## src/rtl/bru_pkg.sv

```systemverilog
// Shared types and helpers for the branch resolve unit.
// Optional feature macro: BRU_PERF_CNT_EN (performance counters + BHT bypass).
package bru_pkg;

   // Conditional branch funct3 encodings (B-type); 010/011 are not branches.
   typedef enum logic [2:0] {
      F3_BEQ  = 3'b000,
      F3_BNE  = 3'b001,
      F3_BLT  = 3'b100,
      F3_BGE  = 3'b101,
      F3_BLTU = 3'b110,
      F3_BGEU = 3'b111
   } br_funct3_e;

   // 2-bit saturating branch history counter.
   typedef logic [1:0] bht_ctr_t;

   localparam bht_ctr_t CTR_SNT = 2'b00;
   localparam bht_ctr_t CTR_WNT = 2'b01;
   localparam bht_ctr_t CTR_WT  = 2'b10;
   localparam bht_ctr_t CTR_ST  = 2'b11;

   // Entries start weakly not-taken so the first taken branch flips them.
   localparam bht_ctr_t BHT_RST_VAL = CTR_WNT;

   // Move the counter one step toward the resolved direction, saturating.
   function automatic bht_ctr_t ctr_update(input bht_ctr_t ctr, input logic taken);
      bht_ctr_t res;
      res = ctr;
      if (taken) begin
         if (ctr != CTR_ST) res = ctr + 2'd1;
      end else begin
         if (ctr != CTR_SNT) res = ctr - 2'd1;
      end
      return res;
   endfunction

endpackage

```

## src/rtl/bht_2bit.sv

```systemverilog
// Branch history table: DEPTH 2-bit saturating counters held in flops.
// Asynchronous read port for fetch, synchronous read-modify-write update
// port for EX, single-cycle parallel synchronous reset.
// With BRU_PERF_CNT_EN defined, a same-index write is forwarded to the read.
module bht_2bit
   import bru_pkg::*;
#(
   parameter int DEPTH = 64,
   parameter int IDX_W = $clog2(DEPTH)
) (
   input  logic             clk,
   input  logic             rst,
   input  logic [IDX_W-1:0] rd_idx,
   output logic [1:0]       rd_ctr,
   input  logic             wr_en,
   input  logic [IDX_W-1:0] wr_idx,
   input  logic             wr_taken
);

   bht_ctr_t ctr_q [DEPTH];
   bht_ctr_t wr_next;

   assign wr_next = ctr_update(ctr_q[wr_idx], wr_taken);

   // Counter array: parallel clear on reset, otherwise update one entry.
   always_ff @(posedge clk) begin
      if (rst) begin
         for (int i = 0; i < DEPTH; i++) ctr_q[i] <= BHT_RST_VAL;
      end else if (wr_en) begin
         ctr_q[wr_idx] <= wr_next;
      end
   end

   // Fetch read port; optionally sees the value being written this cycle.
   always_comb begin
      rd_ctr = ctr_q[rd_idx];
`ifdef BRU_PERF_CNT_EN
      if (wr_en && (wr_idx == rd_idx)) rd_ctr = wr_next;
`endif
   end

endmodule

```

## src/rtl/branch_resolve_unit.sv

```systemverilog
// EX-stage branch resolution: drives the comparator's unsigned select,
// resolves B-type outcomes, trains the BHT and raises a registered one-cycle
// mispredict pulse with the correct redirect PC.
// Optional feature macro: BRU_PERF_CNT_EN adds perf_br_cnt / perf_mis_cnt
// and enables same-cycle write-to-read bypass in the BHT.
//
// Qualification: an EX instruction acts only when ex_valid & ex_is_branch and
// the stage is not stalled; there is no back-pressure, ex_stall simply holds
// all state. During a mispredict pulse the EX slot is wrong-path and ignored.
module branch_resolve_unit
   import bru_pkg::*;
#(
   parameter int BHT_DEPTH = 64
) (
   input  logic        clk,
   input  logic        rst,
   input  logic [31:0] if_pc,
   output logic        if_pred_taken,
   input  logic        ex_valid,
   input  logic        ex_is_branch,
   input  logic        ex_stall,
   input  logic [2:0]  ex_funct3,
   input  logic [31:0] ex_pc,
   input  logic [31:0] ex_target,
   input  logic        ex_pred_taken,
   output logic        br_un,
   input  logic        br_less,
   input  logic        br_equal,
   output logic        ex_taken,
   output logic        mispredict,
   output logic [31:0] redirect_pc
`ifdef BRU_PERF_CNT_EN
   ,
   output logic [31:0] perf_br_cnt,
   output logic [31:0] perf_mis_cnt
`endif
);

   localparam int IDX_W = $clog2(BHT_DEPTH);

   logic             resolve_en;
   logic             f3_legal;
   logic             cond_true;
   logic             upd_en;
   logic             mis_set;
   logic [31:0]      fix_pc;
   logic [IDX_W-1:0] if_idx;
   logic [IDX_W-1:0] ex_idx;
   logic [1:0]       if_ctr;
   logic             mispredict_q;
   logic [31:0]      redirect_pc_q;
   logic             unused_pc_bits;

   assign if_idx = if_pc[IDX_W+1:2];
   assign ex_idx = ex_pc[IDX_W+1:2];

   // Only part of the fetch PC indexes the table.
   assign unused_pc_bits = ^{if_pc[31:IDX_W+2], if_pc[1:0]};

   // funct3[1] separates signed (BLT/BGE) from unsigned (BLTU/BGEU) compares.
   assign br_un = ex_funct3[1];

   // Squashed slots (mispredict pulse) and stalls never resolve.
   assign resolve_en = ex_valid & ex_is_branch & ~ex_stall & ~mispredict_q;

   // Outcome decode from comparator flags; 010/011 are not branches.
   always_comb begin
      f3_legal  = 1'b1;
      cond_true = 1'b0;
      case (ex_funct3)
         F3_BEQ:  cond_true = br_equal;
         F3_BNE:  cond_true = ~br_equal;
         F3_BLT:  cond_true = br_less;
         F3_BGE:  cond_true = ~br_less;
         F3_BLTU: cond_true = br_less;
         F3_BGEU: cond_true = ~br_less;
         default: f3_legal  = 1'b0;
      endcase
   end

   assign upd_en   = resolve_en & f3_legal;
   assign ex_taken = upd_en & cond_true;
   assign mis_set  = upd_en & (ex_taken != ex_pred_taken);
   assign fix_pc   = ex_taken ? ex_target : (ex_pc + 32'd4);

   bht_2bit #(
      .DEPTH (BHT_DEPTH),
      .IDX_W (IDX_W)
   ) u_bht (
      .clk      (clk),
      .rst      (rst),
      .rd_idx   (if_idx),
      .rd_ctr   (if_ctr),
      .wr_en    (upd_en),
      .wr_idx   (ex_idx),
      .wr_taken (ex_taken)
   );

   // Prediction is the counter MSB (WT/ST predict taken).
   assign if_pred_taken = if_ctr[1];

   // Flush pulse and redirect register; reset drops any pending redirect.
   always_ff @(posedge clk) begin
      if (rst) begin
         mispredict_q  <= 1'b0;
         redirect_pc_q <= 32'h0000_0000;
      end else begin
         mispredict_q <= mis_set;
         if (mis_set) redirect_pc_q <= fix_pc;
      end
   end

   assign mispredict  = mispredict_q;
   assign redirect_pc = redirect_pc_q;

`ifdef BRU_PERF_CNT_EN
   logic [31:0] perf_br_q;
   logic [31:0] perf_mis_q;

   // Free-running event counters, wrapping modulo 2^32.
   always_ff @(posedge clk) begin
      if (rst) begin
         perf_br_q  <= 32'd0;
         perf_mis_q <= 32'd0;
      end else begin
         if (upd_en)  perf_br_q  <= perf_br_q + 32'd1;
         if (mis_set) perf_mis_q <= perf_mis_q + 32'd1;
      end
   end

   assign perf_br_cnt  = perf_br_q;
   assign perf_mis_cnt = perf_mis_q;
`endif

endmodule

```

## config.mk

```make
export PLATFORM = ihp-sg13g2
export DESIGN_NAME = branch_resolve_unit
export DESIGN_NICKNAME = d
export VERILOG_FILES = /design/src/rtl/bru_pkg.sv /design/src/rtl/bht_2bit.sv /design/src/rtl/branch_resolve_unit.sv
export SDC_FILE = /design/constraint.sdc
export NUM_CORES = 1
export LEC_CHECK = 0
export BUFFER_PORTS_ARGS = -buffer_cell sg13g2_buf_2
export CELL_PAD_IN_SITES_DETAIL_PLACEMENT = 1
export CELL_PAD_IN_SITES_GLOBAL_PLACEMENT = 1
export CORE_MARGIN = 25
export CORE_UTILIZATION = 51
export DETAILED_ROUTE_END_ITERATION = 12
export PLACE_DENSITY_LB_ADDON = 0.1
export SLEW_MARGIN = 40
export SYNTH_ARGS = -nofsm -noshare
export SYNTH_HDL_FRONTEND = slang
export SYNTH_SLANG_ARGS = --single-unit
```

## constraint.sdc

```tcl
create_clock -name clk -period 4.15 [get_ports clk]
set_clock_uncertainty 0.1 [all_clocks]
set_input_delay 0.415 -clock clk [delete_from_list [all_inputs] [get_ports clk]]
set_output_delay 0.415 -clock clk [all_outputs]
set_load 0.005 [all_outputs]
```

After elaboration in Yosys (flattened, before gate mapping)
Memories as Yosys holds them, arrays and structs flattened.
Cells that the tools add are included.

storage, ports and cells
  register bits after elaboration = 33
  latch bits = 0
  memory bits (writable) = 128
  bits in read-only memories = 0
  logic and storage cells = 43
  memories kept = 1

operators by class
  add/subtract/negate cells = 3
  multiply operators = 0
  divide/modulo/power cells = 0
  magnitude comparators = 0
  equal/unequal tests = 7
  shift-type cells = 0
  multiplexer cells = 14
  bitwise operators = 10
  reductions and logical operators = 6

memories
  memory       words  bits a word  read ports  clocked after memory_dff  wr ports  RTL line        source
  u_bht.ctr_q  64     2            2           0                         64        bht_2bit.sv:20  bht_ctr_t ctr_q [DEPTH];

operators by type and width
  operator                                             count
  adder 32 x 3 -> 32 bit, second input constant        1
  2-to-1 mux 32 bit                                    1
  equality test 3 bit, second input constant           4
  2-to-1 mux 2 bit                                     4
  2-to-1 mux 1 bit                                     7
  bitwise AND 1 bit                                    6
  2-to-1 mux 6 bit                                     1
  OR reduction 2 bit                                   3
  OR reduction 6 bit                                   1
  inverter 1 bit                                       4
  one-hot mux 1 bit (4 select lines)                   1
  equality test 3 x 1 -> 1 bit, second input constant  1
  zero test 3 bit                                      1
  adder 2 x 1 -> 2 bit, second input constant          1
  inequality test 2 bit, second input constant         1
  nonzero test 2 bit                                   1
  subtractor 2 x 1 -> 2 bit, second input constant     1
  inequality test 1 bit                                1

Logic depth before layout (Yosys ltp)
Gate-level depths: netlist of run 1.

  depth after elaboration = 9
  mapped depth = 14

By module
From an unflattened synthesis of run 1, not the netlist that was laid out.

second synthesis, totals
  cells, all modules = 1517
  area total of the unflattened synthesis = 23169.7 um^2

modules (own cells, without submodules)
  module               times used  cells an instance  area an instance (um^2)
  bht_2bit             1           1237               19032.9
  branch_resolve_unit  1           280                4136.8

Worst setup path before layout of run 1
OpenSTA, ideal clock, no wires.

  path kind = input to output
  start point = in if_pc[4]
  end point = out if_pred_taken
  arrival = 1.564 ns
  data required time = 3.635 ns
  slack = 2.071 ns
  stages on the path = 5
  path buffers = 2
  cell sequence = buf_1 -> buf_1 -> mux4_1 -> mux4_1 -> mux4_1

on the way
  longest elaborated chain between the ends = 1

ends and longest elaborated chain
  what                 RTL line                   source
  start: declaration   branch_resolve_unit.sv:17  input logic [31:0] if_pc,
  memory (64 x 2 bit)  --
  end: declaration     branch_resolve_unit.sv:18  output logic if_pred_taken,

Every way passes these cells.

==> results.yml, run 1 <==
yosys:
  ys_types: 36
  ys_seq_area_share_pct: 47.0
  synth_cells: 962
  ys_warn_count: 1
  synth_area_leader_cell: "dfrbpq_1"
  ys_seq_elements: 161
  synth_top_area_share_pct: 47.0
  syn_area_um2: 16800
  synth_top_flop_cell: "dfrbpq_1"
  postSynthAreaPerCell_um2: 17.4
  synth_area_leaders: "dfrbpq_1 (47%), o21ai_1 (12%), mux4_1 (9.5%), nand2_1 (5.0%), nand3_1 (4.1%)"
route:
  dr.pass1.iters: 5
  dr_wl_metal3_mm: 18.2
  wl_metal4_mm: 1.16
  ant_nets: 0
  routed_wl_mm: 42.7
  drt_first_iter_violations: 563
  via_per_inst: 6.39
  avgRoutedWirePerCell_um: 32.8
  top_layer_used: "Metal5"
  drc_errors: 0
  vias: 8321
  wl_metal2_mm: 23.4
floorplanning:
  row_count: 47
  die_area_um2: 53600
  fp.coreArea_um2: 32100
  n_tap_cell: 0
  initial_core_util_pct: 52.2
  pin_count: 143
  die_w_um: 231
  die_y_um: 231
timing:
  hold_viol: 0
  period_share_pct: 69.2
  finalCriticalPeriod_ns: 2.87
  relSlewSlack_pct: 58.2
  timing.fmax_mhz: 348
  worst_slack_ns: 1.28
  tns_ns: 0
  drv_fanout: 1
  holdWs_ns: 0.180
  setup_viol: 0
  worst_slew_pin_slew_ns: 1.05
  slew_viol_final: 0
  grt_setup_unrepaired: "false"
setup_path:
  path_common_cell: "buf_1"
  crit_required_ns: 4.28
  cp-end-kind: "flop"
  reg2reg_from: "u_bht.ctr_q[50][1]"
  critPathMaxFanout: 8
  cp_top_family: "buffers and inverters"
  path_class: "input pin to flop"
  r2r-end: "u_bht.ctr_q[26][0]"
  crit_chain: "buf_2, buf_1, buf_1, mux2_1, nor2_1, or4_1, nand4_1, nor4_2, nor3_1, o21ai_1, buf_2, buf_1, o21ai_1"
  reg2reg_slack_ns: 1.74
  cp_slowest_cell: "o21ai_1"
  cp.arrival_ns: 3.01
  worst-r2r-cell-count: 10
  path_buf_inv: 5
  startpoint_type: "input pin"
  critPathMaxStageDelay_ns: 0.39
clock_network:
  cts_tree: "built"
  post-cts-setup-buffers: 0
  htree_levels: 5
  clkTransAtPathRegs_ns: 0.03
  cts_sinks: 161
  postCtsHoldBufs: 0
  cts_buffers: 49
  clk_latency_ns: 0.38
  clk_path_buf_depth: 3
  cts_resized: 0
  root_buffer: "buf_8"
global_routing:
  first_global_vias: 8543
  track_usage_pct: 10.4
  antenna_found_initial: 0
  grt_pass1_wl_mm: 64.2
  grt_overflow_total: 0
  grt_max_degree: 17
worst_hold_path:
  min_from: "ex_target[22]"
  hold_path_class: "input pin to flop"
  whs_endpoint: "redirect_pc[22]"
  min_path_cells: 3
power:
  finalPower_mw: 3.94
  power_density_nw_per_um2: 194
  p_leak_nw: 727
  vdd_drop_max_v: 0.00463
final_layout:
  layout-area-overhead-vs-synth_pct: 20.7
  final_common_cell: "o21ai_1"
  nets: 1411
  final_layout_size_suffix_gt1_share_pct: 13.4
  final_cell_mix: "o21ai_1 (227), dfrbpq_1 (161), tiehi (161), buf_2 (117), nand2_1 (116)"
  antenna_cells: 0
  multiInputGateArea_um2: 7850
  n_fill_cell: 2099
  regArea_um2: 7890
flow_run:
  drv_cap: 0
run_status:
  violations: "fanout limit"
  status: "finished, violations left"
placement:
  place_congestion: 0.571
  dp_slack_ns: 0.926
  hpwl_mm: 32.4
  port_buffers: 116
## synthesized netlist by cell type, drive strengths merged, types with 10 or more instances
cell type  instances
nor3              15
nand2            116
mux4              42
mux2              16
inv               17
dfrbpq           161
a21oi             43
nor2              44
a22oi             10
nand2b            15
nand4             10
buf               81
xnor2             16
xor2              12
and2              12
a221oi            10
o21ai            227
nand3             75
## area by class of cell
type | count | area share (%)
clock buffers | 49 | 7.42
clock inverters | 1 | 0.0269
inverters | 17 | 0.457
multi-input cells | 702 | 38.8
flip-flops and latches | 161 | 38.9
tie cells | 161 | 5.77
repair buffers | 212 | 8.64
## state kept, by name, summed over array words and instances (netlist names)
signal       cells
mispredict       1
redirect_pc     32
u_bht.ctr_q    128
## how the worst max path moves through the flow
| stage | start | to | slack (ns) | depth (start not counted) |
|---|---|---|---|---|
| 6_report | ex_pc[2] | u_bht.ctr_q[26][0] | 1.28 | 13 |
| 5_1_grt | ex_pc[2] | u_bht.ctr_q[26][0] | 1.14 | 13 |
| 4_1_cts | ex_pc[2] | u_bht.ctr_q[26][0] | 1.32 | 13 |
| 3_5_place_dp | ex_pc[2] | u_bht.ctr_q[26][0] | 0.93 | 13 |
| 3_3_place_gp | ex_pc[2] | u_bht.ctr_q[34][1] | 0.99 | 13 |
| 2_1_floorplan | if_pc[4] | if_pred_taken | 2.07 | 5 |
## metal layers
metal / vias up / GRT usage (%)
Metal1: 4156 / -
Metal3: 196 / 15.7
Metal5: - / 0
Metal2: 3967 / 26.9
Metal4: 2 / 0.241
## cell families after synthesis
| logic type | share of synthesized area [%] |
|---|---|
| AO/OA/AOI/OAI | 16.3 |
| XOR/XNOR | 2.42 |
| AND/OR/NAND/NOR | 16.8 |
| flip-flops | 47.0 |
| other | 0.0432 |
| buffers and inverters | 6.20 |
| multiplexers | 11.3 |
## metrics by stage
step / area [um2] / utilization [%] / cells
after floorplan: 17900 / - / 1122
after global placement: 18800 / 58.3 / 1253
after detailed placement: 18800 / 58.3 / 1253
after CTS: 20300 / 63.0 / 1303
after global routing: 20300 / 63.0 / 1303
final: 20300 / 63.0 / 1303
## tightest hold or removal path, cell delays in order
cell     delay [ns]
buf_2          0.06
a22oi_1        0.08
a21oi_1        0.07
## where the power goes
part / total (mW) / switching (mW) / internal (mW)
Clock: 1.67 / 0.523 / 1.14
Combinational: 0.243 / 0.142 / 0.101
Sequential: 2.03 / 0.00283 / 2.02
Total: 3.94 / 0.668 / 3.27
Power figures use the tool's default switching activity.
==> run 2, diff against run 1 <==
- CORE_UTILIZATION: 51 -> 42
- clock period: 4.15 -> 2.35 ns (I/O delays scaled with it)
==> run 2 against run 1 <==
- register-to-register slack worse by 1.3 ns
- count of clock-buffer cells in the layout unchanged
- the run still ends with fanout limit unresolved
- combinational power increased by 90%
- worst setup slack worse by 0.94 ns
==> results.yml, run 2 (synthesis gave the netlist of run 1 again) <==
route:
  routed_wl_mm: 42.2
  wl_metal2_mm: 22.3
  via_per_inst: 6.05
  vias: 8095
  wl_metal4_um: 786
  drt_first_iter_violations: 406
  dr.pass1.iters: 5
  ant_nets: 0
  avgRoutedWirePerCell_um: 31.5
  drc_errors: 0
  dr_wl_metal3_mm: 19.1
timing:
  hold_viol: 0
  finalCriticalPeriod_ns: 2.02
  period_share_pct: 85.8
  worst_slew_pin_slew_ns: 0.431
  timing.fmax_mhz: 496
  drv_fanout: 1
  grt_setup_unrepaired: "false"
  slew_viol_final: 0
  relSlewSlack_pct: 82.8
  setup_viol: 0
final_layout:
  antenna_cells: 0
  final_layout_size_suffix_gt1_share_pct: 16.1
  final_cells: 1339
  top_register: "u_bht.ctr_q"
  nets: 1447
  final_common_cell: "o21ai_1"
  layout-area-overhead-vs-synth_pct: 24.5
  design_area_um2: 20900
  final_cell_mix: "o21ai_1 (227), dfrbpq_1 (161), tiehi (161), buf_2 (135), nand2_1 (116)"
  largest_reg_flops: 128
floorplanning:
  pin_count: 143
  die_area_um2: 62500
  n_tap_cell: 0
  initial_core_util_pct: 42.9
  die_w_um: 250
  die_y_um: 250
  row_count: 52
  fp.coreArea_um2: 39200
power:
  power_frac_comb_pct: 6.6
  finalPower_mw: 7.00
  p_sw_share_pct: 17.1
  power_density_nw_per_um2: 335
  vdd_drop_max_v: 0.0131
  seqPwrFrac_pct: 51.1
  p_leak_nw: 1140
  pwr-share-clk_pct: 42.3
  p_int_mw: 5.80
  p_switching_mw: 1.20
global_routing:
  antenna_found_initial: 0
  grt_pass1_wl_mm: 63.8
  first_global_vias: 8717
  track_usage_pct: 8.97
  grt_overflow_total: 0
  grt_max_degree: 17
worst_hold_path:
  hold_path_class: "input pin to flop"
placement:
  port_buffers: 116
  dp_cells: 1278
  hpwl_mm: 32.9
  place_congestion: 0.530
  placed_cell_area_um2: 19200
run_status:
  status: "finished, violations left"
  violations: "fanout limit"
clock_network:
  cts_tree: "built"
  htree_levels: 5
  root_buffer: "buf_8"
  clkTransAtPathRegs_ns: 0.03
  clk_latency_ns: 0.37
  cts_resized: 0
  cts_buffers: 49
  clk_path_buf_depth: 3
  cts_sinks: 161
flow_run:
  drv_cap: 0
setup_path:
  startpoint_type: "input pin"
  cp.arrival_ns: 2.16
  critPathMaxFanout: 8
  crit_required_ns: 2.50
  cp-end-kind: "flop"
  path_class: "input pin to flop"
## run 2: routing by layer
metal	global-route usage [%]	part of all wire, %	vias up
Metal4	0	1.9	3
Metal3	14.6	45	109
Metal1	-	-	4235
Metal5	0.0668	0.21	-
Metal2	21.9	53	3748
## run 2: final timing paths
| path | startpoint | to | slack (ns) | depth (start not counted) |
|---|---|---|---|---|
| worst max-delay path | ex_pc[2] | u_bht.ctr_q[5][0] | 0.33 | 12 |
| worst min-delay path | ex_target[6] | redirect_pc[6] | 0.03 | 5 |
| worst max register to register | u_bht.ctr_q[46][1] | u_bht.ctr_q[5][0] | 0.42 | 10 |
| worst min register to register | redirect_pc[28] | redirect_pc[28] | 0.19 | 2 |
## run 2: repair_timing
| action | in CTS | in global routing |
|---|---|---|
| setup endpoints to repair | 0 | 1 |
| endpoints found under the hold margin | 5 | 2 |
| setup buffers | 0 | 3 |
| hold buffers | 6 | 2 |
## run 2: stage by stage
| stage | utilization [%] | hold WS, ns | setup WS [ns] | TNS [ns] |
|---|---|---|---|---|
| floorplan | - | 0.174 | 0.521 | 0 |
| global placement | 49.1 | 0.184 | 0.0468 | 0 |
| detailed placement | 49.1 | 0.186 | -0.00516 | -0.00983 |
| CTS | 53.2 | 0.000493 | 0.0755 | 0 |
| global route | 53.4 | 0.0158 | 0.173 | 0 |
| finish | 53.4 | 0.0286 | 0.334 | 0 |
## run 2: power by group through the flow
stage          clock network, mW  logic, mW  registers, mW
6_report                    2.96      0.461           3.58
5_1_grt                     3.11      0.502           3.58
4_1_cts                     2.99      0.455           3.58
3_5_place_dp                   0      0.447           3.61
3_3_place_gp                   0      0.444           3.61
2_1_floorplan                  0      0.292           3.61
## run 2: worst max-delay path, cell delays in order
cell,delay [ns]
buf_2,0.17
buf_2,0.20
buf_2,0.16
mux4_1,0.26
nand3b_1,0.06
nand4_1,0.14
nor4_2,0.21
nor3_1,0.09
o21ai_1,0.21
buf_4,0.21
buf_4,0.14
o21ai_1,0.08
## run 2: area by class of cell
type,count,area [um2]
Tie cell,161,1170
Timing Repair Buffer,248,2390
Multi-Input combinational cell,702,7850
Clock buffer,49,1500
Fill cell,2613,18300
Inverter,17,92.5
Clock inverter,1,5.44
Sequential cell,161,7890
